Note: the PDK is modified. The flow below ran on ASAP7 with modified .lib files, in which the cells' delays, pin capacitances and power were randomly rescaled. The results are therefore not those of the original ASAP7. The other PDK files (.lef, .gds, wire RC) are unchanged.

<file path="src/rtl/memory_round_ctrl_pkg.sv">
// Shared types and constants for the memorization-game round controller.
package memory_round_ctrl_pkg;

  typedef enum logic [2:0] {
    IDLE   = 3'd0,
    SHOW   = 3'd1,
    ENTER  = 3'd2,
    CHECK  = 3'd3,
    RESULT = 3'd4
  } state_e;

  localparam logic [3:0] KEY_CLEAR    = 4'hC;
  localparam logic [3:0] DIGIT_MAX    = 4'd9;
  localparam logic [3:0] EMPTY_NIBBLE = 4'hF;
  localparam logic [7:0] SCORE_MAX    = 8'd255;

  function automatic logic [7:0] sat_inc(input logic [7:0] v);
    return (v == SCORE_MAX) ? v : v + 8'd1;
  endfunction

endpackage

</file>
<file path="src/rtl/memory_round_ctrl_if.sv">
// Game-side bus of the round controller: round control, keypad strobes and results.
interface memory_round_ctrl_if #(
  parameter int unsigned NUM_DIGITS = 4
) ();
  localparam int unsigned PAT_W = 4 * NUM_DIGITS;
  localparam int unsigned ECW   = $clog2(NUM_DIGITS + 1);

  logic             start;
  logic [PAT_W-1:0] target;
  logic             key_valid;
  logic [3:0]       key_code;
  logic             show_en;
  logic [PAT_W-1:0] entry;
  logic [ECW-1:0]   entry_count;
  logic             round_done;
  logic             round_pass;
  logic [7:0]       score;
  logic             busy;

  modport master (
    output start, target, key_valid, key_code,
    input  show_en, entry, entry_count, round_done, round_pass, score, busy
  );

  modport slave (
    input  start, target, key_valid, key_code,
    output show_en, entry, entry_count, round_done, round_pass, score, busy
  );
endinterface

</file>
<file path="src/rtl/memory_round_ctrl_round_timer.sv">
// Up-counter with synchronous clear/enable and terminal-count flag against a runtime limit.
module round_timer #(
  parameter int unsigned CNT_W = 28
) (
  input  logic             clk,
  input  logic             rst,
  input  logic             clr_i,
  input  logic             en_i,
  input  logic [CNT_W-1:0] limit_i,
  output logic             tc_o
);
  logic [CNT_W-1:0] count_q, count_d;

  always_comb begin
    count_d = count_q;
    if (clr_i)     count_d = '0;
    else if (en_i) count_d = count_q + CNT_W'(1);
  end

  always_ff @(posedge clk or negedge rst) begin
    if (!rst) count_q <= '0;
    else      count_q <= count_d;
  end

  assign tc_o = (count_q == limit_i);
endmodule

</file>
<file path="src/rtl/memory_round_ctrl.sv">
// One round of the memorization game: latch target, timed show, keypad entry, compare, score.
module memory_round_ctrl
  import memory_round_ctrl_pkg::*;
#(
  parameter int unsigned NUM_DIGITS     = 4,
  parameter int unsigned SHOW_CYCLES    = 50000000,
  parameter int unsigned TIMEOUT_CYCLES = 250000000,
  parameter int unsigned CNT_W          = 28
) (
  input logic               clk,
  input logic               rst,
  memory_round_ctrl_if.slave bus
);
  localparam int unsigned      PAT_W      = 4 * NUM_DIGITS;
  localparam int unsigned      ECW        = $clog2(NUM_DIGITS + 1);
  localparam logic [PAT_W-1:0] EMPTY      = {NUM_DIGITS{EMPTY_NIBBLE}};
  localparam logic [ECW-1:0]   LAST_IDX   = ECW'(NUM_DIGITS - 1);
  localparam logic [CNT_W-1:0] SHOW_LAST  = CNT_W'(SHOW_CYCLES - 1);
  localparam logic [CNT_W-1:0] TOUT_LAST  = CNT_W'(TIMEOUT_CYCLES - 1);

  state_e           state_q, state_d;
  logic [PAT_W-1:0] target_q, target_d;
  logic [PAT_W-1:0] entry_q, entry_d;
  logic [ECW-1:0]   cnt_q, cnt_d;
  logic             pass_q, pass_d;
  logic [7:0]       score_q, score_d;
  logic             tmr_clr, tmr_en, tmr_tc;
  logic             digit_key, clear_key;

  round_timer #(.CNT_W(CNT_W)) u_timer (
    .clk     (clk),
    .rst     (rst),
    .clr_i   (tmr_clr),
    .en_i    (tmr_en),
    .limit_i ((state_q == SHOW) ? SHOW_LAST : TOUT_LAST),
    .tc_o    (tmr_tc)
  );

  assign digit_key = bus.key_valid && (bus.key_code <= DIGIT_MAX);
  assign clear_key = bus.key_valid && (bus.key_code == KEY_CLEAR);

  always_comb begin
    state_d  = state_q;
    target_d = target_q;
    entry_d  = entry_q;
    cnt_d    = cnt_q;
    pass_d   = pass_q;
    score_d  = score_q;
    tmr_clr  = 1'b0;
    tmr_en   = 1'b0;
    unique case (state_q)
      IDLE: begin
        if (bus.start) begin
          target_d = bus.target;
          entry_d  = EMPTY;
          cnt_d    = '0;
          pass_d   = 1'b0;
          tmr_clr  = 1'b1;
          state_d  = SHOW;
        end
      end
      SHOW: begin
        if (tmr_tc) begin
          tmr_clr = 1'b1;
          state_d = ENTER;
        end else begin
          tmr_en = 1'b1;
        end
      end
      ENTER: begin
        // An accepted key on the terminal-count cycle takes priority over the timeout.
        if (digit_key) begin
          entry_d = (entry_q << 4) | PAT_W'(bus.key_code);
          cnt_d   = cnt_q + ECW'(1);
          tmr_clr = 1'b1;
          if (cnt_q == LAST_IDX) state_d = CHECK;
        end else if (clear_key) begin
          entry_d = EMPTY;
          cnt_d   = '0;
          tmr_clr = 1'b1;
        end else if (tmr_tc) begin
          pass_d  = 1'b0;
          tmr_clr = 1'b1;
          state_d = RESULT;
        end else begin
          tmr_en = 1'b1;
        end
      end
      CHECK: begin
        pass_d  = (entry_q == target_q);
        state_d = RESULT;
      end
      RESULT: begin
        score_d = pass_q ? sat_inc(score_q) : 8'd0;
        state_d = IDLE;
      end
      default: state_d = IDLE;
    endcase
  end

  always_ff @(posedge clk or negedge rst) begin
    if (!rst) begin
      state_q  <= IDLE;
      target_q <= '0;
      entry_q  <= EMPTY;
      cnt_q    <= '0;
      pass_q   <= 1'b0;
      score_q  <= '0;
    end else begin
      state_q  <= state_d;
      target_q <= target_d;
      entry_q  <= entry_d;
      cnt_q    <= cnt_d;
      pass_q   <= pass_d;
      score_q  <= score_d;
    end
  end

  assign bus.show_en     = (state_q == SHOW);
  assign bus.round_done  = (state_q == RESULT);
  assign bus.busy        = (state_q != IDLE);
  assign bus.entry       = entry_q;
  assign bus.entry_count = cnt_q;
  assign bus.round_pass  = pass_q;
  assign bus.score       = score_q;
endmodule
</file>
<file path="src/flat_wrapper.sv">
// flat-port wrapper written by rule: the top's interface ports become plain ports
module memory_round_ctrl_flat import memory_round_ctrl_pkg::*;
#(
  parameter int unsigned NUM_DIGITS     = 4,
  parameter int unsigned SHOW_CYCLES    = 50000000,
  parameter int unsigned TIMEOUT_CYCLES = 250000000,
  parameter int unsigned CNT_W          = 28
)
  (clk, rst, bus_start, bus_target, bus_key_valid, bus_key_code, bus_show_en, bus_entry, bus_entry_count, bus_round_done, bus_round_pass, bus_score, bus_busy);
  memory_round_ctrl_if #(.NUM_DIGITS(NUM_DIGITS)) bus_i ();
  input logic clk;
  input logic rst;
  input wire logic [$bits(bus_i.start)-1:0] bus_start;
  input wire logic [$bits(bus_i.target)-1:0] bus_target;
  input wire logic [$bits(bus_i.key_valid)-1:0] bus_key_valid;
  input wire logic [$bits(bus_i.key_code)-1:0] bus_key_code;
  output wire logic [$bits(bus_i.show_en)-1:0] bus_show_en;
  output wire logic [$bits(bus_i.entry)-1:0] bus_entry;
  output wire logic [$bits(bus_i.entry_count)-1:0] bus_entry_count;
  output wire logic [$bits(bus_i.round_done)-1:0] bus_round_done;
  output wire logic [$bits(bus_i.round_pass)-1:0] bus_round_pass;
  output wire logic [$bits(bus_i.score)-1:0] bus_score;
  output wire logic [$bits(bus_i.busy)-1:0] bus_busy;
  assign bus_i.start = bus_start;
  assign bus_i.target = bus_target;
  assign bus_i.key_valid = bus_key_valid;
  assign bus_i.key_code = bus_key_code;
  assign bus_show_en = bus_i.show_en;
  assign bus_entry = bus_i.entry;
  assign bus_entry_count = bus_i.entry_count;
  assign bus_round_done = bus_i.round_done;
  assign bus_round_pass = bus_i.round_pass;
  assign bus_score = bus_i.score;
  assign bus_busy = bus_i.busy;
  memory_round_ctrl #(.NUM_DIGITS(NUM_DIGITS), .SHOW_CYCLES(SHOW_CYCLES), .TIMEOUT_CYCLES(TIMEOUT_CYCLES), .CNT_W(CNT_W)) u_core (.clk(clk), .rst(rst), .bus(bus_i));
endmodule
</file>
<file path="config.mk">
export PLATFORM = asap7
export DESIGN_NAME = memory_round_ctrl_flat
export DESIGN_NICKNAME = d
export VERILOG_FILES = /design/src/rtl/memory_round_ctrl_pkg.sv /design/src/rtl/memory_round_ctrl_if.sv /design/src/rtl/memory_round_ctrl_round_timer.sv /design/src/rtl/memory_round_ctrl.sv /design/src/flat_wrapper.sv
export SDC_FILE = /design/constraint.sdc
export NUM_CORES = 1
export LEC_CHECK = 0
export BUFFER_PORTS_ARGS = -buffer_cell BUFx4_ASAP7_75t_R
export CAP_MARGIN = 20
export CORE_MARGIN = 1
export CORE_UTILIZATION = 63
export CORNER = WC
export DETAILED_ROUTE_END_ITERATION = 8
export HOLD_SLACK_MARGIN = 6.0
export PLACE_DENSITY = 0.93
export SETUP_SLACK_MARGIN = 10.0
export SLEW_MARGIN = 25
export SYNTH_ARGS = -nofsm -noshare
export SYNTH_HDL_FRONTEND = slang
export SYNTH_SLANG_ARGS = --single-unit
export WC_NLDM_LIB_FILES = /design/modified/asap7sc7p5t_AO_RVT_SS_nldm_211120.lib /design/modified/asap7sc7p5t_INVBUF_RVT_SS_nldm_220122.lib /design/modified/asap7sc7p5t_OA_RVT_SS_nldm_211120.lib /design/modified/asap7sc7p5t_SIMPLE_RVT_SS_nldm_211120.lib /design/modified/asap7sc7p5t_SEQ_RVT_SS_nldm_220123.lib
</file>
<file path="constraint.sdc">
# times in ps, capacitances in fF
create_clock -name clk -period 1090 [get_ports clk]
set_input_delay 163.5 -clock clk [delete_from_list [all_inputs] [get_ports clk]]
set_output_delay 163.5 -clock clk [all_outputs]
set_load 1 [all_outputs]
</file>
<file path="asap7_excerpts/config.mk">
# Excerpt of asap7/config.mk
# A value set with ?= is a default, which the design's own settings replace.
export DONT_USE_CELLS          = *x1p*_ASAP7* *xp*_ASAP7*
export DONT_USE_CELLS          += SDF* ICG*
export IO_PLACER_H             ?= M4
export IO_PLACER_V             ?= M5
export MIN_ROUTING_LAYER       ?= M2
export MIN_CLK_ROUTING_LAYER   ?= M4
export MAX_ROUTING_LAYER       ?= M7
</file>
<file path="asap7_excerpts/tech.lef">
# Excerpt of asap7/lef/asap7_tech_1x_201209.lef
LAYER M1
  TYPE ROUTING ;
  DIRECTION VERTICAL ;
  PITCH 0.036 ;
  WIDTH 0.018 ;
END M1
LAYER M2
  TYPE ROUTING ;
  DIRECTION HORIZONTAL ;
  WIDTH 0.018 ;
  PITCH 0.045 0.036 ;
END M2
LAYER M3
  TYPE ROUTING ;
  DIRECTION VERTICAL ;
  PITCH 0.036 ;
  WIDTH 0.018 ;
END M3
LAYER M4
  TYPE ROUTING ;
  DIRECTION HORIZONTAL ;
  PITCH 0.048 ;
  WIDTH 0.024 ;
END M4
LAYER M5
  TYPE ROUTING ;
  DIRECTION VERTICAL ;
  PITCH 0.048 ;
  WIDTH 0.024 ;
END M5
LAYER M6
  TYPE ROUTING ;
  DIRECTION HORIZONTAL ;
  PITCH 0.064 ;
  WIDTH 0.032 ;
END M6
LAYER M7
  TYPE ROUTING ;
  DIRECTION VERTICAL ;
  PITCH 0.064 ;
  WIDTH 0.032 ;
  TYPE ROUTING ;
  DIRECTION VERTICAL ;
END M7
# Excerpt of asap7/lef/asap7sc7p5t_28_R_1x_220121a.lef
SITE asap7sc7p5t
  CLASS CORE ;
  SIZE 0.054 BY 0.270 ;
END asap7sc7p5t
</file>
<file path="asap7_excerpts/setRC.tcl">
# Excerpt of asap7/setRC.tcl
# kohm/um and fF/um, for estimates until the routed wires are extracted.
set_layer_rc -layer M2 -resistance 4.62311E-02 -capacitance 1.84542E-01
set_layer_rc -layer M3 -resistance 3.63251E-02 -capacitance 1.53955E-01
set_layer_rc -layer M4 -resistance 2.03083E-02 -capacitance 1.89434E-01
set_layer_rc -layer M5 -resistance 1.93005E-02 -capacitance 1.71593E-01
set_layer_rc -layer M6 -resistance 1.18619E-02 -capacitance 1.76146E-01
set_layer_rc -layer M7 -resistance 1.25311E-02 -capacitance 1.47030E-01
set_wire_rc -signal -resistance 3.23151E-02 -capacitance 1.73323E-01
set_wire_rc -clock -resistance 5.13971E-02 -capacitance 1.44549E-01
</file>
<file path="asap7_excerpts/modified/cells.lib">
/* modified .lib: these are not the original PDK's values */
/* Excerpt of the modified library that the flow read. Cells: for some kinds of gate, the type with
   the most total area after synthesis of the first run. It also covers part of the worst setup path
   after layout of the first run. Delay tables are given for some arcs of that path, cut to the rows
   and columns near its slews and loads. Further tables are examples, with their first few index
   points only. Units and nominal conditions, the same in each file, are given once. Other cells,
   attributes and tables are omitted. */
/* /design/modified/asap7sc7p5t_AO_RVT_SS_nldm_211120.lib (modified) */
library (asap7sc7p5t_AO_RVT_SS_nldm_211120) {
  delay_model : table_lookup;
  capacitive_load_unit (1,ff);
  leakage_power_unit : "1pW";
  time_unit : "1ps";
  voltage_unit : "1V";
  input_threshold_pct_fall : 50;
  input_threshold_pct_rise : 50;
  nom_voltage : 0.63;
  output_threshold_pct_fall : 50;
  output_threshold_pct_rise : 50;
  slew_lower_threshold_pct_fall : 10;
  slew_lower_threshold_pct_rise : 10;
  slew_upper_threshold_pct_fall : 90;
  slew_upper_threshold_pct_rise : 90;
  lu_table_template (delay_template_7x7_x1) {
    variable_1 : input_net_transition;
    variable_2 : total_output_net_capacitance;
  }
  power_lut_template (power_template_7x7_x1) {
    variable_1 : input_transition_time;
    variable_2 : total_output_net_capacitance;
  }
  cell (AO21x1_ASAP7_75t_R) {
    area : 0.08748;
    leakage_power () {
      value : 1148.81;
    }
    pin (Y) {
      direction : output;
      function : "(A1 * A2) + (B)";
      max_capacitance : 46.08;
      internal_power () {
        related_pin : "B";
        when : "(!A1 * !A2)";
        rise_power (power_template_7x7_x1) {
          index_1 ("5, 10, 20");
          index_2 ("0.72, 1.44, 2.88");
          values ( \
            "0.0743107, 0.0767484, 0.0786114", \
            "0.0721581, 0.0746902, 0.0767292", \
            "0.0682005, 0.0704408, 0.0729777" \
          );
        }
      }
    }
    pin (A1) {
      direction : input;
      capacitance : 0.643132;
    }
    pin (A2) {
      direction : input;
      capacitance : 0.660315;
    }
    pin (B) {
      direction : input;
      capacitance : 0.661426;
    }
  }
  cell (AOI21x1_ASAP7_75t_R) {
    area : 0.11664;
    pin (Y) {
      direction : output;
      function : "(!A1 * !B) + (!A2 * !B)";
      max_capacitance : 23.04;
      timing () {
        related_pin : "A2";
        timing_sense : negative_unate;
        timing_type : combinational;
        cell_rise (delay_template_7x7_x1) {
          index_1 ("10, 20");
          index_2 ("5.76, 11.52");
          values ( \
            "37.6822, 66.0924", \
            "39.7418, 68.1558" \
          );
        }
      }
    }
    pin (A1) {
      direction : input;
      capacitance : 1.28681;
    }
    pin (A2) {
      direction : input;
      capacitance : 1.10669;
    }
    pin (B) {
      direction : input;
      capacitance : 1.33294;
    }
  }
}
/* /design/modified/asap7sc7p5t_INVBUF_RVT_SS_nldm_220122.lib (modified) */
library (asap7sc7p5t_INVBUF_RVT_SS_nldm_211120) {
  lu_table_template (delay_template_7x7_x1) {
    variable_1 : input_net_transition;
    variable_2 : total_output_net_capacitance;
  }
  cell (BUFx2_ASAP7_75t_R) {
    area : 0.0729;
    leakage_power () {
      value : 905.232;
    }
    pin (Y) {
      direction : output;
      function : "A";
      max_capacitance : 92.16;
    }
    pin (A) {
      direction : input;
      capacitance : 0.460915;
    }
  }
  cell (BUFx6f_ASAP7_75t_R) {
    area : 0.1458;
    pin (Y) {
      direction : output;
      function : "A";
      max_capacitance : 184.32;
      timing () {
        related_pin : "A";
        timing_sense : positive_unate;
        timing_type : combinational;
        cell_rise (delay_template_7x7_x1) {
          index_1 ("20, 40, 80, 160, 320");
          index_2 ("5.76, 11.52");
          values ( \
            "26.2649, 32.1289", \
            "32.0422, 37.9907", \
            "40.3832, 46.4161", \
            "52.1826, 58.3984", \
            "68.0787, 74.7667" \
          );
        }
      }
    }
    pin (A) {
      direction : input;
      capacitance : 1.01851;
    }
  }
  cell (INVx1_ASAP7_75t_R) {
    area : 0.04374;
    leakage_power () {
      value : 374.794;
    }
    pin (Y) {
      direction : output;
      function : "!A";
      max_capacitance : 46.08;
    }
    pin (A) {
      direction : input;
      capacitance : 0.520889;
    }
  }
  cell (INVx2_ASAP7_75t_R) {
    area : 0.05832;
    pin (Y) {
      direction : output;
      function : "!A";
      max_capacitance : 92.16;
      timing () {
        related_pin : "A";
        timing_sense : negative_unate;
        timing_type : combinational;
        cell_fall (delay_template_7x7_x1) {
          index_1 ("160, 320");
          index_2 ("1.44, 2.88, 5.76");
          values ( \
            "22.3495, 30.4474, 42.6709", \
            "29.9262, 41.4061, 58.4872" \
          );
        }
      }
    }
    pin (A) {
      direction : input;
      capacitance : 0.998424;
    }
  }
}
/* /design/modified/asap7sc7p5t_OA_RVT_SS_nldm_211120.lib (modified) */
library (asap7sc7p5t_OA_RVT_SS_nldm_211120) {
  lu_table_template (delay_template_7x7_x1) {
    variable_1 : input_net_transition;
    variable_2 : total_output_net_capacitance;
  }
  cell (OA21x2_ASAP7_75t_R) {
    area : 0.10206;
    pin (Y) {
      direction : output;
      function : "(A1 * B) + (A2 * B)";
      max_capacitance : 92.16;
      timing () {
        related_pin : "A2";
        timing_sense : positive_unate;
        timing_type : combinational;
        cell_fall (delay_template_7x7_x1) {
          index_1 ("10, 20, 40");
          index_2 ("2.88, 5.76, 11.52");
          values ( \
            "46.6582, 56.1292, 72.6247", \
            "49.6456, 59.1098, 75.6281", \
            "56.3768, 65.5796, 82.0791" \
          );
        }
      }
    }
    pin (A1) {
      direction : input;
      capacitance : 0.502745;
    }
    pin (A2) {
      direction : input;
      capacitance : 0.532066;
    }
    pin (B) {
      direction : input;
      capacitance : 0.520976;
    }
  }
  cell (OAI21x1_ASAP7_75t_R) {
    area : 0.11664;
    leakage_power () {
      value : 1221.89;
    }
    pin (Y) {
      direction : output;
      function : "(!A1 * !A2) + (!B)";
      max_capacitance : 46.08;
    }
    pin (A1) {
      direction : input;
      capacitance : 1.00768;
    }
    pin (A2) {
      direction : input;
      capacitance : 0.85688;
    }
    pin (B) {
      direction : input;
      capacitance : 1.14421;
    }
  }
}
/* /design/modified/asap7sc7p5t_SIMPLE_RVT_SS_nldm_211120.lib (modified) */
library (asap7sc7p5t_SIMPLE_RVT_SS_nldm_211120) {
  lu_table_template (delay_template_7x7_x1) {
    variable_1 : input_net_transition;
    variable_2 : total_output_net_capacitance;
  }
  power_lut_template (power_template_7x7_x1) {
    variable_1 : input_transition_time;
    variable_2 : total_output_net_capacitance;
  }
  cell (AND3x1_ASAP7_75t_R) {
    area : 0.08748;
    leakage_power () {
      value : 829.29;
    }
    pin (Y) {
      direction : output;
      function : "(A * B * C)";
      max_capacitance : 46.08;
    }
    pin (A) {
      direction : input;
      capacitance : 0.718755;
    }
    pin (B) {
      direction : input;
      capacitance : 0.669584;
    }
    pin (C) {
      direction : input;
      capacitance : 0.668549;
    }
  }
  cell (AND3x2_ASAP7_75t_R) {
    area : 0.10206;
    pin (Y) {
      direction : output;
      function : "(A * B * C)";
      max_capacitance : 92.16;
      timing () {
        related_pin : "A";
        timing_sense : positive_unate;
        timing_type : combinational;
        cell_rise (delay_template_7x7_x1) {
          index_1 ("10, 20");
          index_2 ("1.44, 2.88");
          values ( \
            "51.2321, 59.5786", \
            "54.6122, 62.9545" \
          );
        }
      }
    }
    pin (A) {
      direction : input;
      capacitance : 0.717969;
    }
    pin (B) {
      direction : input;
      capacitance : 0.667421;
    }
    pin (C) {
      direction : input;
      capacitance : 0.710311;
    }
  }
  cell (NAND2x1_ASAP7_75t_R) {
    area : 0.08748;
    leakage_power () {
      value : 662.935;
    }
    pin (Y) {
      direction : output;
      function : "(!A) + (!B)";
      max_capacitance : 46.08;
      timing () {
        related_pin : "A";
        timing_sense : negative_unate;
        timing_type : combinational;
        cell_rise (delay_template_7x7_x1) {
          index_1 ("5, 10");
          index_2 ("0.72, 1.44, 2.88");
          values ( \
            "14.0395, 18.4912, 27.2071", \
            "15.5816, 20.0715, 28.8236" \
          );
        }
      }
    }
    pin (A) {
      direction : input;
      capacitance : 1.23936;
    }
    pin (B) {
      direction : input;
      capacitance : 1.23875;
    }
  }
  cell (NOR2x1_ASAP7_75t_R) {
    area : 0.08748;
    leakage_power () {
      value : 513.961;
    }
    pin (Y) {
      direction : output;
      function : "(!A * !B)";
      max_capacitance : 46.08;
      timing () {
        related_pin : "A";
        timing_sense : negative_unate;
        timing_type : combinational;
        cell_rise (delay_template_7x7_x1) {
          index_1 ("5, 10");
          index_2 ("0.72, 1.44, 2.88");
          values ( \
            "10.598, 14.132, 21.1231", \
            "11.8384, 15.3987, 22.4184" \
          );
        }
      }
    }
    pin (A) {
      direction : input;
      capacitance : 1.17526;
    }
    pin (B) {
      direction : input;
      capacitance : 1.19457;
    }
  }
  cell (OR3x1_ASAP7_75t_R) {
    area : 0.08748;
    leakage_power () {
      value : 901.305;
    }
    pin (Y) {
      direction : output;
      function : "(A) + (B) + (C)";
      max_capacitance : 46.08;
      timing () {
        related_pin : "C";
        timing_sense : positive_unate;
        timing_type : combinational;
        cell_fall (delay_template_7x7_x1) {
          index_1 ("20, 40, 80, 160");
          index_2 ("2.88, 5.76");
          values ( \
            "58.4056, 73.2672", \
            "61.8946, 76.7927", \
            "67.9759, 83.0178", \
            "76.5762, 92.019" \
          );
        }
      }
    }
    pin (A) {
      direction : input;
      capacitance : 0.626064;
    }
    pin (B) {
      direction : input;
      capacitance : 0.582429;
    }
    pin (C) {
      direction : input;
      capacitance : 0.583023;
    }
  }
  cell (TIEHIx1_ASAP7_75t_R) {
    area : 0.04374;
    leakage_power () {
      value : 0.428838;
    }
    pin (H) {
      direction : output;
      function : "1";
    }
  }
  cell (XOR2x2_ASAP7_75t_R) {
    area : 0.16038;
    leakage_power () {
      value : 2139.49;
    }
    pin (Y) {
      direction : output;
      function : "(A * !B) + (!A * B)";
      max_capacitance : 92.16;
      timing () {
        related_pin : "A";
        timing_sense : positive_unate;
        timing_type : combinational;
        when : "!B";
        cell_rise (delay_template_7x7_x1) {
          index_1 ("5, 10, 20");
          index_2 ("1.44, 2.88, 5.76");
          values ( \
            "24.6214, 29.1723, 37.0134", \
            "25.7071, 30.2482, 38.0838", \
            "27.5773, 32.1183, 39.9413" \
          );
        }
      }
      internal_power () {
        related_pin : "B";
        when : "!A";
        rise_power (power_template_7x7_x1) {
          index_1 ("5, 10");
          index_2 ("1.44, 2.88");
          values ( \
            "0.0813992, 0.083889", \
            "0.0808995, 0.0832889" \
          );
        }
      }
    }
    pin (A) {
      direction : input;
      capacitance : 1.16074;
    }
    pin (B) {
      direction : input;
      capacitance : 1.23458;
    }
  }
}
/* /design/modified/asap7sc7p5t_SEQ_RVT_SS_nldm_220123.lib (modified) */
library (asap7sc7p5t_SEQ_RVT_SS_nldm_220123) {
  lu_table_template (delay_template_7x7) {
    variable_1 : input_net_transition;
    variable_2 : total_output_net_capacitance;
  }
  power_lut_template (passive_power_template_7x1) {
    variable_1 : input_transition_time;
  }
  cell (DFFASRHQNx1_ASAP7_75t_R) {
    area : 0.37908;
    leakage_power () {
      value : 2803.07;
    }
    pin (QN) {
      direction : output;
      function : "IQN";
      max_capacitance : 46.08;
      timing () {
        related_pin : "CLK";
        timing_sense : non_unate;
        timing_type : rising_edge;
        cell_rise (delay_template_7x7) {
          index_1 ("20, 40, 80");
          index_2 ("5.76, 11.52");
          values ( \
            "143.657, 188.268", \
            "151.623, 196.305", \
            "164.16, 208.831" \
          );
        }
      }
    }
    pin (CLK) {
      direction : input;
      capacitance : 0.546817;
      internal_power () {
        when : "(!D * !RESETN * !SETN * !QN)";
        rise_power (passive_power_template_7x1) {
          index_1 ("5, 10");
          values ( \
            "0.131606, 0.130632" \
          );
        }
      }
    }
    pin (D) {
      direction : input;
      capacitance : 0.665042;
    }
    pin (RESETN) {
      direction : input;
      capacitance : 0.887072;
    }
    pin (SETN) {
      direction : input;
      capacitance : 1.29328;
    }
    ff (IQN,IQNN) {
      clear : "!SETN";
      clocked_on : "CLK";
      next_state : "!D";
      preset : "!RESETN";
    }
  }
}
</file>
# results with the modified .lib
; Word level (Yosys, flattened, before mapping)
; Cells that the tools add are included.
[op_classes]
order_cmp = 1
bitwise = 1
mux = 34
n_eq_ne = 19
reduce_logical = 12
addsub = 3
[ops]
columns = cell, count
row1 = $mux 28, 3
row2 = $mux 16, 3
row3 = $pmux 16 s2, 1
row4 = $add 28x1->28 const B, 1
row5 = $eq 28x28->1, 1
row6 = $mux 3, 9
row7 = $eq 16x16->1, 1
row8 = $mux 8, 2
row9 = $or 16x4->16, 1
row10 = $pmux 3 s4, 1
row11 = $mux 1, 11
row12 = $reduce_and 5->1, 2
row13 = $eq 3x2->1 const B, 3
row14 = $add 8x1->8 const B, 1
row15 = $eq 8x8->1 const B, 1
row16 = $ne 2x2->1 const B, 4
row17 = $ne 3x1->1 const B, 2
row18 = $pmux 1 s3, 2
row19 = $pmux 3 s2, 1
row20 = $reduce_bool 3->1, 2
row21 = $eq 4x4->1 const B, 1
row22 = $le 4x4->1 const B, 1
row23 = $ne 2x1->1 const B, 2
row24 = $reduce_and 2->1, 2
row25 = other kinds (10), 12
[totals]
out_inout_bits = 31
elab_cells = 77
ff_bits = 75

; Longest topological paths before layout
; Gate-level depths: netlist of the first run.
[logic_depth]
depth_word = 9
ltp_mapped = 10
depth_no_buf = 8

; Modules after synthesis
; Synthesis of the first run repeated with hierarchy kept, for this count alone.
[hier_totals]
hier_cells = 472
area_unflattened_um2 = 67.666
[modules_own_cells]
columns = module, area_per_inst_um2, instances, cells_each, seq_area_each_um2
row1 = memory_round_ctrl, 37.762, 1, 268, 17.817
row2 = round_timer, 29.904, 1, 204, 10.614

; Worst setup path after synthesis of the first run
; OpenSTA, ideal clock, no wires.
[synth_timing]
path_kind = reg2reg
start = register u_core.u_timer.count_q[2]
end = register u_core.u_timer.count_q[23]
path_buffers = 1
path_stages_with_launch = 9
slack_ps = 481.9
arrival_time_ps = 565.8
required_ps = 1047.7
synth_period_minus_slack_ps = 608.1
path_cell_list = DFFASRHQNx1 -> OR4x2 -> OR4x1 -> OR3x1 -> OR4x1 -> BUFx6f -> OR3x2 -> NAND2x1 -> AND3x2
[synth_via]
elab_chain_len = 6
[synth_rtl]
columns = item, line
row1 = from (decl), memory_round_ctrl_round_timer.sv:12  ; logic [CNT_W-1:0] count_q, count_d;
row2 = from (signal assigned), memory_round_ctrl_round_timer.sv:22  ; else count_q <= count_d;
row3 = branches (longest 6 deep; another with $add 28x1->28), n/a
; Several ways; the timed one is not identified. The select of a mux whose other input is x is not followed.
; A chain may end at the register's enable or synchronous reset.

; Worst setup path in the final report of the first run
[layout_timing]
start = register u_core.state_q[1]
end = register u_core.u_timer.count_q[23]
[layout_via]
elab_chain_len = 8
[layout_rtl]
columns = item, line
row1 = from (decl), memory_round_ctrl.sv:21  ; state_e state_q, state_d;
row2 = from (signal assigned), memory_round_ctrl.sv:110  ; state_q <= state_d;
row3 = $eq 3x1->1, "memory_round_ctrl.sv:35, memory_round_ctrl.sv:51"
row4 = $mux 28, memory_round_ctrl.sv:35  ; .limit_i ((state_q == SHOW) ? SHOW_LAST : TOUT_LAST),
row5 = $eq 28x28->1, memory_round_ctrl_round_timer.sv:25  ; assign tc_o = (count_q == limit_i);
row6 = $mux 1, "memory_round_ctrl.sv:63, memory_round_ctrl.sv:81"
row7 = $mux 1, memory_round_ctrl.sv:77  ; end else if (clear_key) begin
row8 = $mux 1, memory_round_ctrl.sv:72  ; if (digit_key) begin
row9 = $pmux 1 s3 or $pmux 1 s2 (tied branches), memory_round_ctrl.sv:51  ; unique case (state_q)
row10 = $mux 28 or $reduce_bool 2->1 (tied branches), n/a
; Parallel ways exist; a longest one is shown, timed or not.

; The excerpt's cells in the synthesized netlist of the first run
[synth_cell_usage]
columns = lib_cell, count, area_um2
row1 = DFFASRHQNx1, 75, 28.431
row2 = XOR2x2, 20, 3.208
row3 = AO21x1, 34, 2.974
row4 = AND3x1, 26, 2.274
row5 = INVx1, 52, 2.274
row6 = OR3x1, 24, 2.100
row7 = BUFx2, 28, 2.041
row8 = NOR2x1, 22, 1.925
row9 = NAND2x1, 17, 1.487
row10 = OAI21x1, 9, 1.050
row11 = OA21x2, 9, 0.919
row12 = AOI21x1, 4, 0.467
row13 = BUFx6f, 1, 0.146
row14 = AND3x2, 1, 0.102
row15 = INVx2, 1, 0.058
row16 = TIEHIx1, 1, 0.044
row17 = types not in the excerpt (20), 87, 10.206
row18 = all cells, 411, 59.705

; Worst setup path after layout of the first run, arc by arc
; With extracted wires. A load is pins plus wire; the timer also models wire resistance, so a delay can differ from the table's value at that load.
[layout_path_start]
path_kind = reg2reg
launch_clk_at_ps = 85.4
[layout_path_arcs]
columns = lib_cell, pins, edge_in_out, input_wire_delay_ps, input_transition_ps, fanout, load_cap_fF, cell_delay_ps, t_out_ps
row1 = DFFASRHQNx1, CLK->QN, rise->rise, 0.0, 54.6, 9, 8.39, 176.3, 261.7
row2 = INVx2, A->Y, rise->fall, 0.5, 162.7, 6, 5.34, 40.8, 303.0
row3 = OR3x1, C->Y, fall->fall, 0.3, 47.8, 6, 4.12, 69.2, 372.5
row4 = AND5x1, D->Y, fall->fall, 0.7, 54.5, 1, 0.55, 62.1, 435.2
row5 = OA21x2, A2->Y, fall->fall, 0.0, 17.4, 15, 10.63, 71.8, 507.1
row6 = OR2x2, B->Y, fall->fall, 0.7, 72.0, 1, 1.33, 50.4, 558.2
row7 = AOI21x1, A2->Y, fall->rise, 0.1, 17.9, 8, 7.68, 48.1, 606.5
row8 = BUFx6f, A->Y, rise->rise, 1.1, 109.2, 7, 6.98, 45.4, 653.0
row9 = BUFx6f, A->Y, rise->rise, 1.3, 23.8, 8, 6.22, 27.4, 681.7
row10 = AND3x2, A->Y, rise->rise, 1.2, 19.3, 1, 0.76, 50.4, 733.3
[layout_capture]
arrival_time_ps = 733.3
required_ps = 1144.9
slack_ps = 411.5

# results with the modified .lib
==> results.yml, run 1 <==
cts:
  clock-sinks: 75
  root_buffer: "BUFx2"
  clkSlewWorstSetupHoldPaths_ps: 62
  cts_made_buffers: 9
  cts_resized: 0
  post_cts_hold_buffer_count: 0
  clock_latency_ps: 88
  cts_tree: "done"
  cts_max_level: 3
  cts_max_path_buffers: 2
  postCtsSetupBuffers: 0
setup_path:
  crit_required_ps: 1145
  timing.rr.start: "u_core.state_q[1]"
  end_kind: "flip-flop"
  reg2reg_slack_ps: 412
  start_kind: "flip-flop"
  criticalPathCategory: "flip-flop to flip-flop"
  path_max_fanout: 15
  reg2regPathDepth: 9
  arrival_ps: 733
  r2r_end: "u_core.u_timer.count_q[23]"
sta:
  worst_slack_ps: 412
  grt_setup_unrepaired: "false"
  worst_pin_slew_ps: 228
  finalSetupTns_ps: 0
  finalCritPeriodShare: 0.622
  slew_viol_final: 0
  hold_viol_final: 0
  fmax_ghz: 1.47
  min_period_ps: 678
  whs_ps: 79.9
  relSlewSlack: 0.289
  clock_skew_ps: 11.1
  setup_violations: 0
placed_design:
  portBuffers: 54
  dpl.hpwl_um: 829
  gp_congestion: 0.568
  pre_cts_slack_ps: 434
floorplanning:
  coreArea_sq_um: 91.3
  num_rows: 35
  dieArea_sq_um: 138
  die_w_um: 11.7
  die_h_um: 11.7
  start_util: 0.654
  io_pins: 55
drt:
  ant_nets: 0
  drc: 0
  drt_pre_antenna_iters: 4
  vias: 4142
  viasPerCell: 6.91
  wl_per_cell_um: 1.86
  wirelength_um: 1110
  drt_iter0_drc: 174
min_path:
  holdCritPathClass: "primary input to async pin"
synth:
  yosysWarningCount: 1
  synth_cell_types: 36
  syn_area_per_cell_sq_um: 0.145
  syn_area_sq_um: 59.7
  async_flop_share: 1.00
  synthesis.instances: 411
  synth_ff_type: "DFFASRHQNx1"
  synth_seq_cells: 75
  ys_seq_area_frac: 0.476
layout:
  num_antenna_cells: 0
  final_cell_mix: "DFFASRHQNx1 (75), TIEHIx1 (75), BUFx4 (54), INVx1 (52), AO21x1 (34)"
  drive_gt1_frac: 0.272
  syn_to_final_growth_pct: 19.4
  fin_nets: 548
global_routing:
  grt_max_degree: 39
  grt_util_all_layers: 0.102
  grt_pass1_wl_um: 1790
  overflow: 0
  grt_pass1_vias: 3880
power:
  p_per_area_mw_per_mm2: 2980
  p_total_uw: 212
  p_leak_nw: 454
  ir_drop_mv: 1.57
flow_run:
  maxCapViolCount: 0
run_status:
  outcome: "finished, final reports clean"
report_power, final:
group	internal (mW)	total [mW]	switching, mW
Sequential	0.0425	0.0626	0.0199
Combinational	0.0419	0.0934	0.0512
Clock	0.0310	0.0562	0.0252
Total	0.115	0.212	0.0963
final cells by class:
cell class,count,area (sq um)
fillers,403,20.1
tie cells,75,3.28
flip-flops and latches,75,28.4
inverters,53,2.33
repair buffers,61,6.42
clock inverters,2,0.146
clock buffers,14,2.26
well taps,70,2.04
multi-input cells,249,26.4
cell usage after synthesis (4+ instances only):
cell         number  area (sq um)
DFFASRHQNx1      75          28.4
INVx1            52          2.27
AO21x1           34          2.97
BUFx2            28          2.04
AND3x1           26          2.27
OR3x1            24          2.10
NOR2x1           22          1.92
XOR2x2           20          3.21
NAND2x1          17          1.49
AOI22x1          16          2.33
AND2x2           13          1.14
OA21x2            9         0.919
OAI21x1           9          1.05
OR4x1             9         0.919
OR2x2             8         0.700
OR5x1             8         0.933
AOI21x1           4         0.467
BUFx3             4         0.350
XNOR2x2           4         0.642
worst max-delay path, cell delays in order, from the launching register on:
cell and delay, ps:
DFFASRHQNx1 176, INVx2 41, OR3x1 69, AND5x1 62
OA21x2 72, OR2x2 50, AOI21x1 48, BUFx6f 45
BUFx6f 27, AND3x2 50
per-layer routing:
metal  vias up  global-route usage  wire (um)
M1        1522                   -          -
M2        2251               0.230        364
M3         316               0.202        555
M4          53              0.0317        140
M5           0              0.0383         51
M6           0                   0          0
M7           -                   0          0
registers in the layout (all words and copies together) (netlist names):
name,count
u_core.bus.score,8
u_core.bus.entry,16
u_core.bus.entry_count,3
u_core.u_timer.count_q,28
u_core.bus.round_pass,1
u_core.state_q,3
u_core.target_q,16
metrics by stage:
step / util / instances / cell area [sq um]
finish: 0.780 / 599 / 71.3
global route: 0.780 / 599 / 71.3
CTS: 0.780 / 599 / 71.3
detailed placement: 0.754 / 583 / 68.9
global placement: 0.746 / 578 / 68.1
floorplan: - / 485 / 62.9
logic make-up after synthesis:
logic type,count (synthesis),synth area share
compound gates,80,0.147
xor+xnor,26,0.0703
buf+inv,86,0.0816
flops,75,0.476
other cells,1,0.000733
simple gates,143,0.224
how the worst max path moves through the flow:
stage                                    startpoint                         end  slack, ps  cells after the start
after floorplan           u_core.u_timer.count_q[2]  u_core.u_timer.count_q[23]        482                      8
after global placement            u_core.state_q[1]  u_core.u_timer.count_q[23]        382                      7
after detailed placement          u_core.state_q[1]  u_core.u_timer.count_q[23]        434                      9
after CTS                         u_core.state_q[1]  u_core.u_timer.count_q[23]        419                      9
after global routing              u_core.state_q[1]  u_core.u_timer.count_q[23]        400                      9
final                             u_core.state_q[1]  u_core.u_timer.count_q[23]        412                      9
Power figures use the tool's default switching activity.
==> run 2, diff against run 1 <==
- CORE_UTILIZATION: 63 -> 53
- PLACE_DENSITY: 0.93 -> 0.84
- clock period: 1090 -> 565 ps (I/O delays scaled with it)
# results with the modified .lib
==> run 2 against run 1 <==
Worst hold slack got worse by 65 ps; count of clock-buffer cells in the layout fell by 1; combinational power rose by 120%; utilization fell by 9.1 points; critical endpoint is now u_core.u_timer.count_q[26]; fmax rose by 21%; flip-flop and latch count did not move; critical path depth fell by 1; total power rose by 85%; clock power rose by 37%.
==> results.yml, run 2 (synthesis results as in run 1) <==
sta:
  whs_ps: 14.4
  setup_violations: 0
  grt_setup_unrepaired: "true"
  worst_pin_slew_ps: 163
  hold_viol_final: 0
  relSlewSlack: 0.490
  slew_viol_final: 0
  finalSetupTns_ps: 0
  finalCritPeriodShare: 0.992
  min_period_ps: 561
  worst_slack_ps: 4.45
  fmax_ghz: 1.78
  clock_skew_ps: 10.6
floorplanning:
  coreArea_sq_um: 111
  die_h_um: 12.6
  dieArea_sq_um: 159
  die_w_um: 12.6
  num_rows: 39
  start_util: 0.536
  io_pins: 55
layout:
  num_antenna_cells: 0
  final_util: 0.689
  syn_to_final_growth_pct: 28.6
  fin_nets: 613
  largest-register: "u_core.u_timer.count_q"
  largest_register_ffs: 28
  drive_gt1_frac: 0.351
  final_cell_mix: "DFFASRHQNx1 (75), TIEHIx1 (75), BUFx4 (54), INVx1 (52), BUFx3 (50)"
cts:
  cts_max_path_buffers: 2
  clock-sinks: 75
  cts_tree: "done"
  clkSlewWorstSetupHoldPaths_ps: 57
  cts_max_level: 3
  root_buffer: "BUFx2"
  cts_made_buffers: 9
  clock_latency_ps: 88
setup_path:
  cp_num_buf_inv: 1
  crit_family: "simple AND/OR/NAND/NOR gates"
  startpoint: "u_core.u_timer.count_q[10]"
  worst-path-stages: 8
  path_cells: "OR4x1 -> OR4x1 -> OR3x1 -> OR4x1 -> OR3x2 -> BUFx6f -> NOR3x1 -> OA21x2"
  r2r_end: "u_core.u_timer.count_q[26]"
  crit_required_ps: 622
  slowest_delay_ps: 133
  start_kind: "flip-flop"
  arrival_ps: 617
  reg2regPathDepth: 8
  end_kind: "flip-flop"
  path_max_fanout: 7
  reg2reg_slack_ps: 4
  critical-path-slowest-cell: "DFFASRHQNx1"
  endpoint: "u_core.u_timer.count_q[26]"
  path_common_cell: "OR4x1"
  criticalPathCategory: "flip-flop to flip-flop"
  timing.rr.start: "u_core.u_timer.count_q[10]"
global_routing:
  grt_util_all_layers: 0.0904
  grt_pass1_vias: 4019
  grt_pass1_wl_um: 1900
  grt_max_degree: 34
  overflow: 0
drt:
  route.m4.wl_um: 110
  wl_per_cell_um: 1.76
  viasPerCell: 6.54
  drc: 0
  wl_m3_um: 614
  ant_nets: 0
  drt_pre_antenna_iters: 3
  vias: 4387
  wirelength_um: 1180
  drt_iter0_drc: 86
  drt-m2-wl_um: 410
run_status:
  outcome: "finished, final reports clean"
power:
  p_per_area_mw_per_mm2: 5100
  ir_drop_mv: 3.58
  p_leak_nw: 512
flow_run:
  maxCapViolCount: 0
placed_design:
  pre_cts_slack_ps: -2.54
  portBuffers: 54
  gp_congestion: 0.542
  dpl.hpwl_um: 877
min_path:
  holdCritPathClass: "primary input to async pin"
-- run 2: changes by cell type in the layout (fill, tap and decap cells not counted), sizes merged --
cell	previous run	this run
BUF	75	139
-- run 2: worst min-delay path by stage --
stage,end,depth (start not counted),slack [ps]
final,u_core.bus.entry[10],3,14
after global routing,u_core.target_q[1],2,6
after CTS,u_core.bus.entry[4],3,11
after detailed placement,u_core.bus.entry[8],1,82
after global placement,u_core.bus.score[6],1,107
after floorplan,u_core.bus.entry[0],0,35
-- run 2: cell type report --
| type | count | area, sq um |
|---|---|---|
| Tie cell | 75 | 3.28 |
| Inverter | 53 | 2.33 |
| Tap cell | 78 | 2.27 |
| Timing Repair Buffer | 126 | 12.6 |
| Clock buffer | 13 | 1.36 |
| Fill cell | 509 | 34.7 |
| Sequential cell | 75 | 28.4 |
| Clock inverter | 2 | 0.146 |
| Multi-Input combinational cell | 249 | 26.4 |
-- run 2: metrics by stage --
stage / total power [mW] / instances / area, sq um
after floorplan: 0.263 / 485 / 63.0
after global placement: 0.305 / 628 / 72.2
after detailed placement: 0.311 / 631 / 73.1
after CTS: 0.390 / 655 / 75.6
after global routing: 0.410 / 671 / 76.8
final: 0.392 / 671 / 76.8
-- run 2: per-layer routing --
| layer | GRT usage | part of all wire |
|---|---|---|
| M7 | 0 | 0 |
| M6 | 0 | 0 |
| M5 | 0.0319 | 0.036 |
| M4 | 0.0259 | 0.093 |
| M3 | 0.180 | 0.52 |
| M2 | 0.207 | 0.35 |
-- run 2: worst reg2reg max path, stage by stage, from the launching register on --
cell and delay [ps]:
DFFASRHQNx1 133, OR4x1 67, OR4x1 57, OR3x1 51
OR4x1 79, OR3x2 69, BUFx6f 28, NOR3x1 14
OA21x2 35
-- run 2: where the power goes --
group	switching (mW)	leakage (nW)	total, mW	internal (mW)
sequential	0.0308	116	0.113	0.0820
combinational	0.109	384	0.202	0.0922
clock	0.0459	12.0	0.0771	0.0313
total	0.186	512	0.392	0.205
-- run 2: repair_timing --
item                                    CTS  global route
endpoints found under the setup margin   20            14
pin swaps                                 7             7
endpoints found under the hold margin     6            13
setup buffers                             7             3
gates resized for setup                   0             0
hold buffers                              2            13
==> run 3, diff against run 2 <==
- CORE_MARGIN: 1 -> 2.5
- SETUP_SLACK_MARGIN: 10.0 -> not set
# results with the modified .lib
==> run 3 against run 2 <==
The run now ends with negative setup slack unresolved; die area grew 53%; worst setup slack lost 10 ps; clock skew shrank 0.43 ps; worst hold slack lost 0.78 ps; largest cell class unchanged; non-clock buffer count shrank 1; clock power grew 53%; highest routed layer unchanged.
==> results.yml, run 3 (synthesis results as in run 1) <==
run_status:
  outcome: "complete, but fails checks"
  violations: "negative setup slack"
cts:
  cts_tree: "done"
  clkSlewWorstSetupHoldPaths_ps: 58
  cts_max_path_buffers: 2
  cts_max_level: 3
  clock_latency_ps: 89
  cts_made_buffers: 9
  root_buffer: "BUFx2"
  clock-sinks: 75
setup_path:
  timing.rr.start: "u_core.u_timer.count_q[7]"
  crit_required_ps: 624
  path_max_fanout: 7
  start_kind: "flip-flop"
  reg2reg_slack_ps: -6
  r2r_end: "u_core.u_timer.count_q[23]"
  reg2regPathDepth: 7
  arrival_ps: 629
  criticalPathCategory: "flip-flop to flip-flop"
  end_kind: "flip-flop"
drt:
  drt_iter0_drc: 94
  wl_per_cell_um: 1.94
  wirelength_um: 1300
  viasPerCell: 6.80
  drc: 0
  drt_pre_antenna_iters: 4
  vias: 4559
  ant_nets: 0
floorplanning:
  coreArea_sq_um: 108
  die_w_um: 15.6
  num_rows: 38
  die_h_um: 15.6
  start_util: 0.553
  dieArea_sq_um: 244
  io_pins: 55
sta:
  worst_pin_slew_ps: 200
  relSlewSlack: 0.376
  worst_slack_ps: -5.60
  grt_setup_unrepaired: "true"
  fmax_ghz: 1.75
  hold_viol_final: 0
  finalCritPeriodShare: 1.01
  slew_viol_final: 0
  whs_ps: 13.6
  setup_violations: 2
  clock_skew_ps: 10.2
  min_period_ps: 571
min_path:
  min_from: "bus_key_code[1]"
  hold_depth: 3
  holdCritPathClass: "primary input to flip-flop"
  min_to: "u_core.bus.entry[1]"
power:
  p_per_area_mw_per_mm2: 5670
  p_leak_nw: 515
  ir_drop_mv: 3.82
placed_design:
  portBuffers: 54
  place_inst: 628
  pre_cts_slack_ps: -10.2
  gp_congestion: 0.530
  dpl.hpwl_um: 956
global_routing:
  grt_pass1_wl_um: 1990
  grt_util_all_layers: 0.0616
  grt_pass1_vias: 4019
  grt_max_degree: 49
  overflow: 0
layout:
  num_antenna_cells: 0
  final_cells: 670
  multi_input_area_sq_um: 26.5
  fin_nets: 613
  drive_gt1_frac: 0.354
  largest-register: "u_core.u_timer.count_q"
  fill_cells: 489
  final_cell_mix: "DFFASRHQNx1 (75), TIEHIx1 (75), BUFx4 (54), BUFx3 (54), INVx1 (52)"
  syn_to_final_growth_pct: 29.1
  largest_register_ffs: 28
  regArea_sq_um: 28.4
flow_run:
  maxCapViolCount: 0
[run 3: cell types whose count changed in the layout (fill, tap and decap cells not counted), sizes merged]
cell	change
INV	-1
BUF	+1
OA21	+1
[run 3: worst max-delay path by stage]
stage	from	endpoint	slack, ps	cells after the start
CTS	u_core.u_timer.count_q[2]	u_core.u_timer.count_q[23]	-9	7
floorplan	u_core.u_timer.count_q[2]	u_core.u_timer.count_q[23]	-43	8
detailed placement	u_core.u_timer.count_q[5]	u_core.u_timer.count_q[23]	-10	7
global placement	u_core.u_timer.count_q[5]	u_core.u_timer.count_q[23]	-2	7
finish	u_core.u_timer.count_q[7]	u_core.u_timer.count_q[23]	-6	7
global route	u_core.u_timer.count_q[4]	u_core.u_timer.count_q[23]	-14	7
[run 3: critical path: stages, from the launching register on]
cell	delay, ps
DFFASRHQNx1	126
OR4x1	65
OR4x1	66
OR3x1	52
OR4x2	88
OR3x2	70
NAND2x1	21
AND3x2	53
[run 3: layout make-up]
type,instances,area share
flip-flops and latches,75,0.369
multi-input cells,250,0.343
repair buffers,125,0.152
tie cells,75,0.0426
clock buffers,15,0.0335
inverters,53,0.0303
well taps,76,0.0287
clock inverters,1,0.000946
[run 3: power breakdown]
| group | switching [mW] | internal, mW |
|---|---|---|
| registers | 0.0315 | 0.0820 |
| clock network | 0.0495 | 0.0685 |
| logic | 0.111 | 0.0942 |
| total | 0.192 | 0.245 |
[run 3: repair_timing]
item / in CTS / in global routing
hold buffers: 0 / 14
setup buffers: 5 / 6
setup endpoints to repair: 14 / 11
resized for setup: 0 / 1
gates cloned: 1 / 0
endpoints found under the hold margin: 0 / 14
pin swaps: 9 / 12
[run 3: through the flow]
stage / area, sq um / total power, mW / TNS [ps] / utilization
after global routing: 77.1 / 0.454 / -29.3 / 0.713
final: 77.1 / 0.437 / -6.75 / 0.713
after floorplan: 63.0 / 0.263 / -178 / -
after CTS: 75.5 / 0.434 / -15.8 / 0.699
after detailed placement: 72.3 / 0.313 / -15.5 / 0.669
after global placement: 72.3 / 0.309 / -2.00 / 0.669
[run 3: routing by layer]
| metal | wire length (um) | up-vias | share of wire | track usage |
|---|---|---|---|---|
| M1 | - | 1651 | - | - |
| M2 | 467 | 2519 | 0.36 | 0.139 |
| M3 | 647 | 327 | 0.50 | 0.118 |
| M4 | 116 | 62 | 0.089 | 0.0136 |
| M5 | 71 | 0 | 0.055 | 0.0307 |
| M6 | 0 | 0 | 0 | 0 |
| M7 | 0 | - | 0 | 0 |
